File: src/rtl/usb_phy_pkg.sv
// Shared constants and types for the full-speed USB receive front end.
// Line-state encodings, receive FSM states and the DPLL sample bundle.
package usb_phy_pkg;

  localparam logic [1:0] LS_SE0 = 2'b00;
  localparam logic [1:0] LS_K   = 2'b01;
  localparam logic [1:0] LS_J   = 2'b10;
  localparam logic [1:0] LS_SE1 = 2'b11;

  localparam int STUFF_LIMIT  = 6;
  localparam int SYNC_TIMEOUT = 10;
  localparam int ABORT_IDLE_J = 16;

  typedef enum logic [2:0] {
    ST_IDLE,
    ST_SYNC,
    ST_DATA,
    ST_EOP,
    ST_ABORT
  } rx_state_t;

  typedef struct packed {
    logic       strobe;
    logic [1:0] ls;
  } sample_t;

  function automatic logic nrzi_bit(
    input logic [1:0] cur,
    input logic [1:0] prev
  );
    return cur == prev;
  endfunction

endpackage

File: src/rtl/usb_rx_dpll.sv
// Pad synchronizers, D+ edge detect and phase counter that yields
// one sample strobe per bit together with the sampled line state.
module usb_rx_dpll
  import usb_phy_pkg::*;
#(
  parameter int CLK_PER_BIT = 4,
  parameter int SYNC_STAGES = 2
) (
  input  logic       clk48,
  input  logic       rst_n,
  input  logic       usb_p_i,
  input  logic       usb_n_i,
  output logic [1:0] line_state,
  output sample_t    sample
);

  localparam int PW = $clog2(CLK_PER_BIT);

  logic [SYNC_STAGES-1:0] p_sync;
  logic [SYNC_STAGES-1:0] n_sync;
  logic [1:0]             prev_ls;
  logic [PW-1:0]          phase;
  logic                   edge_p;

  always_ff @(posedge clk48 or negedge rst_n) begin
    if (!rst_n) begin
      p_sync <= '1;
      n_sync <= '0;
    end else begin
      p_sync <= {p_sync[SYNC_STAGES-2:0], usb_p_i};
      n_sync <= {n_sync[SYNC_STAGES-2:0], usb_n_i};
    end
  end

  assign line_state = {p_sync[SYNC_STAGES-1],
                       n_sync[SYNC_STAGES-1]};
  assign edge_p = line_state[1] ^ prev_ls[1];

  always_ff @(posedge clk48 or negedge rst_n) begin
    if (!rst_n) begin
      prev_ls <= LS_J;
      phase   <= '0;
    end else begin
      prev_ls <= line_state;
      if (edge_p) phase <= '0;
      else        phase <= phase + 1'b1;
    end
  end

  // Sampling the one-cycle-old state keeps 3-clock bits centred.
  always_comb begin
    sample.strobe = (phase == PW'(2));
    sample.ls     = prev_ls;
  end

endmodule

File: src/rtl/usb_fs_rx_phy.sv
// Full-speed USB receive PHY: NRZI decode, SYNC detect, bit unstuffing,
// EOP detect and byte assembly on top of the oversampling DPLL.
module usb_fs_rx_phy
  import usb_phy_pkg::*;
#(
  parameter int CLK_PER_BIT = 4,
  parameter int SYNC_STAGES = 2
) (
  input  logic       clk48,
  input  logic       rst_n,
  input  logic       usb_p_i,
  input  logic       usb_n_i,
  input  logic       rx_en,
  output logic [1:0] line_state,
  output logic       rx_active,
  output logic [7:0] rx_data,
  output logic       rx_valid,
  output logic       rx_error
);

  sample_t   smp;
  rx_state_t state;
  logic [1:0] last_jk;
  logic [2:0] ones;
  logic [2:0] bit_cnt;
  logic [7:0] shreg;
  logic [3:0] sync_cnt;
  logic [3:0] j_cnt;
  logic       seen_se0;

  logic       is_j, is_k, is_se0, is_se1, is_jk;
  logic       dbit;
  logic       at_stuff;
  logic [7:0] nxt_byte;

  usb_rx_dpll #(
    .CLK_PER_BIT(CLK_PER_BIT),
    .SYNC_STAGES(SYNC_STAGES)
  ) u_dpll (
    .clk48     (clk48),
    .rst_n     (rst_n),
    .usb_p_i   (usb_p_i),
    .usb_n_i   (usb_n_i),
    .line_state(line_state),
    .sample    (smp)
  );

  assign is_j     = (smp.ls == LS_J);
  assign is_k     = (smp.ls == LS_K);
  assign is_se0   = (smp.ls == LS_SE0);
  assign is_se1   = (smp.ls == LS_SE1);
  assign is_jk    = is_j | is_k;
  assign dbit     = nrzi_bit(smp.ls, last_jk);
  assign at_stuff = (ones == 3'(STUFF_LIMIT));
  assign nxt_byte = {dbit, shreg[7:1]};

  always_ff @(posedge clk48 or negedge rst_n) begin
    if (!rst_n) begin
      state     <= ST_IDLE;
      last_jk   <= LS_J;
      ones      <= '0;
      bit_cnt   <= '0;
      shreg     <= '0;
      sync_cnt  <= '0;
      j_cnt     <= '0;
      seen_se0  <= 1'b0;
      rx_active <= 1'b0;
      rx_data   <= '0;
      rx_valid  <= 1'b0;
      rx_error  <= 1'b0;
    end else begin
      rx_valid <= 1'b0;
      rx_error <= 1'b0;
      if (smp.strobe && is_jk) last_jk <= smp.ls;
      if (!rx_en) begin
        state     <= ST_IDLE;
        rx_active <= 1'b0;
      end else if (smp.strobe) begin
        unique case (state)
          ST_IDLE: begin
            if (is_k) begin
              state    <= ST_SYNC;
              ones     <= '0;
              bit_cnt  <= '0;
              sync_cnt <= '0;
            end
          end
          ST_SYNC: begin
            if (is_k && last_jk == LS_K) begin
              state     <= ST_DATA;
              rx_active <= 1'b1;
            end else if (is_se0 ||
                         sync_cnt == 4'(SYNC_TIMEOUT - 1)) begin
              state <= ST_IDLE;
            end else begin
              sync_cnt <= sync_cnt + 1'b1;
            end
          end
          ST_DATA: begin
            unique case (1'b1)
              is_se0: state <= ST_EOP;
              is_se1: begin
                rx_error <= 1'b1;
                state    <= ST_ABORT;
                seen_se0 <= 1'b0;
                j_cnt    <= '0;
              end
              is_jk && at_stuff: begin
                ones <= '0;
                if (dbit) begin
                  rx_error <= 1'b1;
                  state    <= ST_ABORT;
                  seen_se0 <= 1'b0;
                  j_cnt    <= '0;
                end
              end
              is_jk && !at_stuff: begin
                ones    <= dbit ? ones + 1'b1 : '0;
                shreg   <= nxt_byte;
                bit_cnt <= bit_cnt + 1'b1;
                if (bit_cnt == 3'd7) begin
                  rx_data  <= nxt_byte;
                  rx_valid <= 1'b1;
                end
              end
            endcase
          end
          ST_EOP: begin
            if (is_jk) begin
              state     <= ST_IDLE;
              rx_active <= 1'b0;
            end
          end
          ST_ABORT: begin
            unique case (1'b1)
              is_se0: begin
                seen_se0 <= 1'b1;
                j_cnt    <= '0;
              end
              is_j: begin
                if (seen_se0 ||
                    j_cnt == 4'(ABORT_IDLE_J - 1)) begin
                  state     <= ST_IDLE;
                  rx_active <= 1'b0;
                end else begin
                  j_cnt <= j_cnt + 1'b1;
                end
              end
              default: j_cnt <= '0;
            endcase
          end
          default: begin
            state     <= ST_IDLE;
            rx_active <= 1'b0;
          end
        endcase
      end
    end
  end

endmodule

File: config.mk
export PLATFORM = ihp-sg13g2
export DESIGN_NAME = usb_fs_rx_phy
export DESIGN_NICKNAME = d
export VERILOG_FILES = /design/src/rtl/usb_phy_pkg.sv /design/src/rtl/usb_rx_dpll.sv /design/src/rtl/usb_fs_rx_phy.sv
export SDC_FILE = /design/constraint.sdc
export NUM_CORES = 1
export LEC_CHECK = 0
export BUFFER_PORTS_ARGS = -buffer_cell sg13g2_buf_2
export CAP_MARGIN = 15
export CORE_MARGIN = 24
export CORE_UTILIZATION = 49
export CTS_BUF_LIST = sg13g2_buf_4 sg13g2_buf_8
export CTS_CLUSTER_DIAMETER = 30
export DETAILED_ROUTE_END_ITERATION = 6
export PLACE_DENSITY = 0.72
export SLEW_MARGIN = 20
export SYNTH_ARGS = -nofsm -noshare
export SYNTH_HDL_FRONTEND = slang
export SYNTH_HIERARCHICAL = 1
export SYNTH_SLANG_ARGS = --single-unit
File: constraint.sdc
create_clock -name clk48 -period 1.6 [get_ports clk48]
set_clock_uncertainty 0.2 [all_clocks]
set_input_delay 0.24 -clock clk48 [delete_from_list [all_inputs] [get_ports clk48]]
set_output_delay 0.24 -clock clk48 [all_outputs]
set_load 0.005 [all_outputs]
==> impl_results.md, run 1 <==
- Outcome: finished clean
- Crit path from: u_dpll/prev_ls[1]
- Critical path endpoint: rx_data[6]
- #FFs+latches synth: 46
- Clk buf depth: 2
- RR Endpoint: rx_data[6]
- Seq pwr share: roughly 73%
- IO Port Bufs: 17
- Pre-CTS WS: ~54 ps
- Final setup margin: 79.79 ps
- Max-cap violations: 0
- Die width: ~140 µm
- Final Critical Period: 1520 ps
- Syn Area/Cell: roughly 18 µm²
- Initial antenna violation count: 0
- DR pass1 iterations: 4
- Sink Count: 46
- Max Fclk: between 600 and 700 MHz
- Global route overflow: 0
- Post-Syn Area: around 4100 µm²
- Ys Warns: 4
- Final Util: around 58%
- Post-route DRC: 0
- Gp weighted congestion: approximately 0.48
- CTS clk-pin slew, worst paths: around 50 ps
- Final Hold Fails: 0
- Die height: 139.9 µm
- Tcrit/Tclk final: 95.01%
- Vias post-DR: between 1500 and 2000
- Ys flop type: dfrbpq_1
- Pint: about 1.9 mW
- Final Max Tran Viols: 0
- Wl on Metal2: between 3000 and 4000 µm
- Wirelength per Cell: 22.99 µm
- Number of global-route vias before repair: between 1500 and 2000
- Maximum VDD drop: roughly 3400 µV
- Number of CTS-inserted buffers: 9
- Min-Delay Path Class: reg -> reg
- Arrival time at the worst endpoint: 1440 ps
- Power Dens Cells: between 400 and 500 nW/µm²
- Clk Latency, worst-skew pair: between 200 and 250 ps
- Largest net degree at the start of global routing: 9
- Fin Hold WS: approximately 9.5 ps
- I/O pin count: 18
- Mapped Cells: 230
- GRT Total Usage: roughly 5%
- Die footprint: approximately 20000 µm²
- Crit path kind: reg -> reg
- Max-fanout violation count: 0
- CP Launch Type: register
- Post-synth top cells: dfrbpq_1 (46), inv_1 (19), o21ai_1 (19)
- Vias per cell: between 6 and 7
- 1st-iter DRT viols: between 70 and 80
- # Post-CTS Setup Buffers: 0
- Tap Count: 0
- Reg-to-Reg Start: u_dpll/prev_ls[1]
- Worst Path Max Fanout: 4
- Net Switching: approximately 0.35 mW
- Core ar.: 7971 µm²
- Clock power frac: 20.5%
- Slew margin rel.: 90.20%
- Syn_nets: roughly 240
- Rows: 23
- Worst EP required: around 1500 ps
- Fraction of layout cells with a size suffix above 1: approximately 14%
- Reg2Reg Depth: 7
- Area leader, netlist: dfrbpq_1
- Global-route wire length before repair: approximately 11000 µm
- Ant. Diodes: 0
- Unrepaired setup endpoints after global routing: yes
- Detailed Place HPWL: between 4000 and 5000 µm
- TritonCTS clock tree: done
- Final setup viols: 0
- CTS root buf: buf_4
- Detail Route Antenna Nets: 0
- Initial Util: approximately half
- Nets: between 200 and 300
- CP Capture Type: register
- H-tree Lvls: 3
- Routed wire length: between 6000 and 7000 µm
- Main area contributors after synthesis: dfrbpq_1 (54%), mux2_1 (7.4%), o21ai_1 (4.2%)
- Combinational share of power: 6.6%
- WHS Path Cells: 0
- Metal3 wire len: around 3000 µm
- Area growth from synthesis to layout: 11.96%
- Synth unique cells: 30
- WL Metal4: between 90 and 100 µm
- Most common cell in the netlist: dfrbpq_1
- Switching Share: 15.84%
- Worst Tran Pin Value: 245.6 ps
- Post-synth top area share: 54.40%
- FF-to-FF setup slack: 80 ps
- Leakage dissipation: 231.5 nW
- Register area share after synthesis: between 50% and 60%
[through the flow]
step	area [µm²]	setup TNS (ps)	std cells	power [mW]
finish	4638	0	282	2.215
global route	4638	-5.310	282	2.291
CTS	4625	0	282	2.223
detailed placement	4418	0	267	1.772
global placement	4418	0	267	1.771
floorplan	4142	0	230	1.719
[worst max-delay path, stage by stage, from the launching register on]
cell and delay, ps:
dfrbpq_1 190, inv_1 50, xor2_1 150, nand3_1 150, nor3_2 170, and4_1 210, buf_2 120, mux2_1 170
[area by class of cell]
class	instances	area, µm²
repair buffers	49	444.5
fillers	419	3333
inverters	19	103.4
clock buffers	9	130.6
multi-input cells	157	1695
clock inverters	2	10.89
flip-flops and latches	46	2253
[cell families (layout without fill, tap and decap cells)]
logic type      count (synthesis)  count (layout)  synth area share, %
compound gates                 48              48                11.91
buf+inv                        27              79                4.775
simple gates                   86              86                19.36
flops                          46              46                54.40
xor+xnor                        6               6                2.103
mux                            17              17                7.447
[registers in the layout, summed over array words and instances (netlist names), 3 cells and up]
signal    count
sync_cnt      4
ones          3
state         3
bit_cnt       3
shreg         7
rx_data       8
j_cnt         4
[power groups by stage]
stage / Combinational [mW] / Sequential (mW) / Clock, mW
after floorplan: 0.0870 / 1.63 / 0
final: 0.145 / 1.62 / 0.453
after CTS: 0.142 / 1.62 / 0.464
after global routing: 0.165 / 1.62 / 0.507
after global placement: 0.136 / 1.64 / 0
after detailed placement: 0.136 / 1.64 / 0
[what timing repair did]
action | in CTS | in global routing
hold buffers | 4 | 0
setup endpoints to repair | 0 | 15
hold endpoints to repair | 4 | 0
gates resized for setup | 0 | 7
[metal layers]
metal,vias up,GRT usage (%),part of all wire (%)
Metal4,0,0.1179,1.5
Metal2,795,11.93,53
Metal1,952,-,-
Metal5,-,0,0
Metal3,24,7.936,46
[how the worst min path moves through the flow]
stage	from	slack, ps	endpoint
after detailed placement	u_dpll/p_sync[0]	-20	u_dpll/p_sync[1]
after floorplan	u_dpll/n_sync[0]	-20	u_dpll/n_sync[1]
after global placement	u_dpll/p_sync[0]	-20	u_dpll/p_sync[1]
after global routing	u_dpll/n_sync[1]	20	u_dpll/prev_ls[0]
after CTS	u_dpll/n_sync[1]	10	u_dpll/prev_ls[0]
final	u_dpll/n_sync[1]	9	u_dpll/prev_ls[0]
[layout by cell type (no fill, tap or decap), types with 2 or more instances in the layout]
master	Yosys	final
dfrbpq_1	46	46
buf_2	2	25
inv_1	19	21
o21ai_1	19	19
buf_1	4	19
mux2_1	17	17
nor2_1	15	15
nand3_1	14	14
a21oi_1	14	14
nand2_1	13	13
buf_4	0	10
nor2b_1	7	6
and2_1	6	6
a221oi_1	6	6
a21o_1	5	5
nor3_1	5	5
xor2_1	4	4
a22oi_1	4	4
or3_1	4	4
dlygate4sd3_1	0	4
nor4_1	3	3
nand3b_1	3	3
nand4_1	3	3
or2_1	3	3
and3_1	3	2
nand2b_1	2	2
xnor2_1	2	2
or4_1	2	2
No activity file was read; power rests on OpenSTA's default activity.
==> run 2, diff against run 1 <==
--- a/config.mk
+++ b/config.mk
@@ -7,6 +7,7 @@
 export LEC_CHECK = 0
 export BUFFER_PORTS_ARGS = -buffer_cell sg13g2_buf_2
 export CAP_MARGIN = 15
+export CORE_ASPECT_RATIO = 0.6
 export CORE_MARGIN = 24
 export CORE_UTILIZATION = 49
 export CTS_BUF_LIST = sg13g2_buf_4 sg13g2_buf_8
==> run 2 against run 1 <==
Sequential power about the same. First-iteration DRC count down 1.4%. Critical path depth unchanged. Final cell count rose by 1.4%. Sequential share of layout area decreased by 0.32 points. Worst setup slack better by 27 ps. Clock power shrank 1%. Worst hold slack about the same. Sequential cell count is the same. Critical path type unchanged. Highest routed layer unchanged.
==> impl_results.md, run 2 (synthesized netlist as in run 1, its figures left out) <==
- TritonCTS clock tree: done
- Max-cap violations: 0
- Final setup viols: 0
- Nets: a little under 300
- Setup TNS: 0 ps
- Net Switching: about 0.35 mW
- Global route overflow: 0
- GRT Total Usage: 4.933%
- Combinational share of power: 6.7%
- Crit-path leading delay family: simple AND/OR/NAND/NOR gates
- Vias post-DR: between 1500 and 2000
- Sink Count: 46
- Global-route wire length before repair: 11400 µm
- Fraction of layout cells with a size suffix above 1: about an eighth
- Highest-count cells in the layout ignoring fill and taps: dfrbpq_1 (46), buf_1 (25), buf_2 (23), inv_1 (21), o21ai_1 (19)
- Clk buf depth: 2
- Max-fanout violation count: 0
- Largest net degree at the start of global routing: 9
- Tap Count: 0
- Vias per cell: roughly 6.2
- 1st-iter DRT viols: 70
- Crit-path cells: xor2_1 > nand3_1 > nor3_2 > buf_1 > buf_2 > and3_1 > a21o_1
- Area growth from synthesis to layout: 12.70%
- Initial Util: about half
- CP Capture Type: register
- Final Hold Fails: 0
- Die height: around 120 µm
- Filler cells: between 400 and 500
- Worst Tran Pin Value: between 200 and 300 ps
- Final Critical Period: 1493 ps
- Outcome: finished clean
- Pre-CTS WS: around 65 ps
- Commonest non-fill, non-tap cell in the layout: dfrbpq_1
- H-tree Lvls: 3
- Clk Latency, worst-skew pair: between 200 and 250 ps
- Die footprint: ~20000 µm²
- Critical path's largest stage delay: ~230 ps
- Pint: 1.863 mW
- Fin cells: around 290
- Unrepaired setup endpoints after global routing: no
- IO Port Bufs: 17
- Fin Hold WS: approximately 9 ps
- Placed cell count: around 270
- Min-Delay Path Class: reg -> reg
- Worst Path Max Fanout: 6
- CTS root buf: buf_4
- Slew margin rel.: about nine tenths
- Worst EP required: 1520 ps
- Leakage dissipation: 236.0 nW
- Switching Share: 15.89%
- Final setup margin: 106.5 ps
- Biggest register: rx_data
- DR pass1 iterations: 4
- Arrival time at the worst endpoint: 1410 ps
- Rows: 18
- Power Dens Cells: 474.6 nW/µm²
- Core ar.: ~8100 µm²
- Max Fclk: 669.6 MHz
- Number of global-route vias before repair: between 1500 and 2000
- CP max-delay cell: dfrbpq_1
- Ant. Diodes: 0
- CTS clk-pin slew, worst paths: about 40 ps
- Crit path kind: reg -> reg
- Maximum VDD drop: between 3000 and 4000 µV
- Detailed Place HPWL: 5300 µm
- Detail Route Antenna Nets: 0
- Largest register FFs: 8
- Tcrit/Tclk final: about 93%
- Final Max Tran Viols: 0
- Largest registers: rx_data: 8 flops, shreg: 7 flops
- Die width: approximately 170 µm
- I/O pin count: 18
- Number of CTS-inserted buffers: 9
- Sum of buffers and inverters on the critical path: 2
- Routed wire length: between 6000 and 7000 µm
- Gp weighted congestion: 0.4926
- Seq pwr share: ~73%
- Initial antenna violation count: 0
- Post-route DRC: 0
- CP Launch Type: register
- Clock power frac: 20.2%
- Wirelength per Cell: between 20 and 25 µm
==> run 2: changes by cell type in the layout (fill, tap and decap cells not counted) <==
| cell | delta |
|---|---|
| buf_1 | +6 |
| buf_2 | -2 |
| and3_1 | +1 |
| and3_2 | -1 |
| buf_4 | +1 |
| dlygate4sd3_1 | -1 |
| nor2b_1 | +1 |
| nor2b_2 | -1 |
| nor4_1 | -1 |
| nor4_2 | +1 |
==> run 2: power by group through the flow <==
stage	clock, mW	sequential (mW)	combinational, mW
2_1_floorplan	0	1.63	0.0870
3_3_place_gp	0	1.64	0.138
3_5_place_dp	0	1.64	0.141
4_1_cts	0.463	1.62	0.146
5_1_grt	0.506	1.62	0.169
6_report	0.448	1.62	0.149
==> run 2: through the flow <==
step           total power [mW]  utilization (%)  area [µm²]
2_1_floorplan             1.719                -        4142
3_3_place_gp              1.773            54.93        4431
3_5_place_dp              1.779            54.93        4431
4_1_cts                   2.228            57.29        4621
5_1_grt                   2.296            57.87        4668
6_report                  2.215            57.87        4668
==> run 2: cell type report <==
class	count	area (µm²)	share of cell area [%]
Sequential cell	46	2253	48.27
Timing Repair Buffer	53	468.1	10.03
Clock inverter	2	10.89	0.2332
Multi-Input combinational cell	157	1702	36.46
Clock buffer	9	130.6	2.798
Inverter	19	103.4	2.215
==> run 2: worst register-to-register path, delay by kind of cell (launching register included) <==
| family | cells | stage delay (ps) |
|---|---|---|
| compound gates | 1 | 60 |
| simple gates | 3 | 420 |
| flops | 1 | 230 |
| buf+inv | 2 | 320 |
| xor+xnor | 1 | 150 |
==> run 2: routing by layer <==
layer / global-route usage, % / share of wire, % / routed length (µm) / vias to the layer above
Metal1: - / - / - / 956
Metal2: 10.59 / 46 / 3117 / 811
Metal3: 9.265 / 53 / 3620 / 19
Metal4: 0 / 1.2 / 81 / 0
Metal5: 0 / 0 / 0 / -
==> run 2: timing repair <==
| action | in CTS | in global routing |
|---|---|---|
| resized for setup | 0 | 4 |
| setup buffers | 0 | 4 |
| hold endpoints to repair | 3 | 0 |
| endpoints found under the setup margin | 0 | 25 |
| hold buffers | 3 | 0 |
==> run 2: final timing paths <==
kind                                   start           endpoint  slack [ps]  cells past startpoint
hold / removal              u_dpll/n_sync[1]  u_dpll/prev_ls[0]           9                      0
setup reg to reg           u_dpll/prev_ls[0]            ones[0]         110                      7
max in group asynchronous              rst_n         rx_data[2]         770                      3
min in group asynchronous              rst_n           shreg[6]          30                      1
setup / recovery           u_dpll/prev_ls[0]            ones[0]         110                      7
hold reg to reg             u_dpll/n_sync[1]  u_dpll/prev_ls[0]           9                      0
==> run 3, diff against run 2 <==
--- a/config.mk
+++ b/config.mk
@@ -14,6 +14,7 @@
 export CTS_CLUSTER_DIAMETER = 30
 export DETAILED_ROUTE_END_ITERATION = 6
 export PLACE_DENSITY = 0.72
+export REMOVE_ABC_BUFFERS = 1
 export SLEW_MARGIN = 20
 export SYNTH_ARGS = -nofsm -noshare
 export SYNTH_HDL_FRONTEND = slang
==> run 3 against run 2 <==
The run now ends with hold timing unresolved. Worst hold slack lost 9.9 ps. Core utilization shrank 0.58 points. Highest routed layer unchanged. Largest cell class unchanged. Die area is the same. Global-route usage shrank 0.27 points. Register-to-register slack is essentially flat. Total power shrank 0.11%. Maximum frequency shrank 0.96%. Non-clock buffer count shrank 4. Via count grew 0.11%. Combinational power is essentially flat. Final cell count shrank 1.4%. Cell area shrank 1.0%. Critical endpoint is now state[0].
==> impl_results.md, run 3 (synthesized netlist as in run 1, its figures left out) <==
- Seq pwr share: around 73%
- Power Dens Cells: roughly 480 nW/µm²
- Max-fanout violation count: 0
- Combinational share of power: under 10%
- Worst Path Max Fanout: 8
- IO Port Bufs: 17
- CP Launch Type: register
- Crit path kind: reg -> reg
- Slew margin rel.: between 80% and 90%
- Outcome: complete, but fails checks
- Die height: 119.2 µm
- Reg-to-Reg Start: u_dpll/prev_ls[0]
- Unrepaired setup endpoints after global routing: no
- Maximum VDD drop: between 5000 and 6000 µV
- 1st-iter DRT viols: 94
- Gp weighted congestion: around 0.48
- Area growth from synthesis to layout: 11.56%
- Largest register FFs: 8
- Fin Hold WS: -0.9021 ps
- Largest net degree at the start of global routing: 9
- Wirelength per Cell: 23.87 µm
- Crit path from: u_dpll/prev_ls[0]
- CTS root buf: buf_4
- Setup TNS: 0 ps
- Number of global-route vias before repair: ~1900
- Final setup margin: approximately 90 ps
- Wl on Metal2: between 3000 and 4000 µm
- Rows: 18
- Highest-count cells in the layout ignoring fill and taps: dfrbpq_1 (46), buf_2 (24), buf_1 (22), inv_1 (20), o21ai_1 (19)
- Commonest non-fill, non-tap cell in the layout: dfrbpq_1
- Nets: 287
- Tcrit/Tclk final: between 90% and 100%
- Largest registers: rx_data: 8 flops, shreg: 7 flops
- Final Critical Period: 1508 ps
- Vias post-DR: about 1800
- Initial antenna violation count: 0
- WL Metal4: roughly 90 µm
- Placed inst area: 4411 µm²
- Final Hold Fails: 1
- Fin cells: 282
- Die width: around 170 µm
- Pre-CTS WS: about 39 ps
- Failing checks: hold timing
- Hold_sp: u_dpll/p_sync[0]
- Most crowded layer after global routing: Metal2
- CTS clk-pin slew, worst paths: ~40 ps
- Detail Route Antenna Nets: 0
- Sink Count: 46
- Number of CTS-inserted buffers: 9
- Vias per cell: 6.340
- Design area: 4621 µm²
- Biggest register: rx_data
- Switching Share: between 15 and 20%
- H-tree Lvls: 3
- Metal4 usage: 0%
- Leakage dissipation: roughly 230 nW
- Global-route wire length before repair: approximately 11000 µm
- Max-cap violations: 0
- Clk buf depth: 2
- Ant. Diodes: 0
- Net Switching: 0.3527 mW
- Arrival time at the worst endpoint: 1430 ps
- Core ar.: just over 8000 µm²
- Clk Latency, worst-skew pair: about 230 ps
- Die footprint: approximately 20000 µm²
- Clock power frac: between 20% and 30%
- Fraction of layout cells with a size suffix above 1: a little over an eighth
- Final Util: a little under three fifths
- Placed cell count: approximately 270
- Metal3 Resource Use GR: roughly 8.7%
- Post-route DRC: 0
- Final Total Pwr: approximately 2.2 mW
- Initial Util: around 51%
- Worst EP required: 1520 ps
- Metal3 wire len: approximately 3500 µm
- Final Max Tran Viols: 0
- Routed wire length: ~6700 µm
- Worst Tran Pin Value: roughly 300 ps
- Pint: about 1.9 mW
- Detailed Place HPWL: between 5000 and 6000 µm
- I/O pin count: 18
- GRT Total Usage: ~4.7%
- Global route overflow: 0
- TritonCTS clock tree: done
- Final setup viols: 0
- Min-Delay Path Class: reg -> reg
- CP Capture Type: register
- DR pass1 iterations: 4
- Tap Count: 0
- Metal2 usage: 10.13%
- Max Fclk: roughly 660 MHz
-- run 3: what timing repair did --
action / CTS / global route
hold endpoints to repair: 2 / 1
hold buffers: 2 / 1
resized for setup: 0 / 7
setup buffers: 0 / 1
endpoints found under the setup margin: 0 / 20
-- run 3: power groups by stage --
stage / sequential (mW) / combinational (mW) / clock (mW)
4_1_cts: 1.62 / 0.143 / 0.464
6_report: 1.62 / 0.147 / 0.450
3_3_place_gp: 1.63 / 0.137 / 0
3_5_place_dp: 1.64 / 0.139 / 0
2_1_floorplan: 1.63 / 0.0815 / 0
5_1_grt: 1.62 / 0.165 / 0.503
-- run 3: worst paths after layout --
check,slack (ps),depth (start not counted),end
worst max-delay path,90,6,state[0]
worst min-delay path,-0.9,0,u_dpll/p_sync[1]
worst max register to register,90,6,state[0]
worst min register to register,-0.9,0,u_dpll/p_sync[1]
max in group asynchronous,410,4,sync_cnt[0]
min in group asynchronous,370,2,u_dpll/phase[1]
-- run 3: metal layers --
metal / part of all wire (%) / up-vias
Metal5: 0 / -
Metal4: 1.3 / 0
Metal3: 52 / 19
Metal2: 47 / 813
Metal1: - / 956
-- run 3: worst max-delay path, cell delays in order (launching register included) --
cell and delay [ps]:
dfrbpq_1 200, buf_1 180, nor2b_1 150, a221oi_1 110
a221oi_1 190, and3_2 200, mux2_1 160
-- run 3: area by class of cell --
| type | instances | area [µm²] |
|---|---|---|
| fillers | 448 | 3446 |
| repair buffers | 49 | 426.4 |
| multi-input cells | 157 | 1695 |
| clock inverters | 2 | 10.89 |
| inverters | 19 | 105.2 |
| flip-flops and latches | 46 | 2253 |
| clock buffers | 9 | 130.6 |
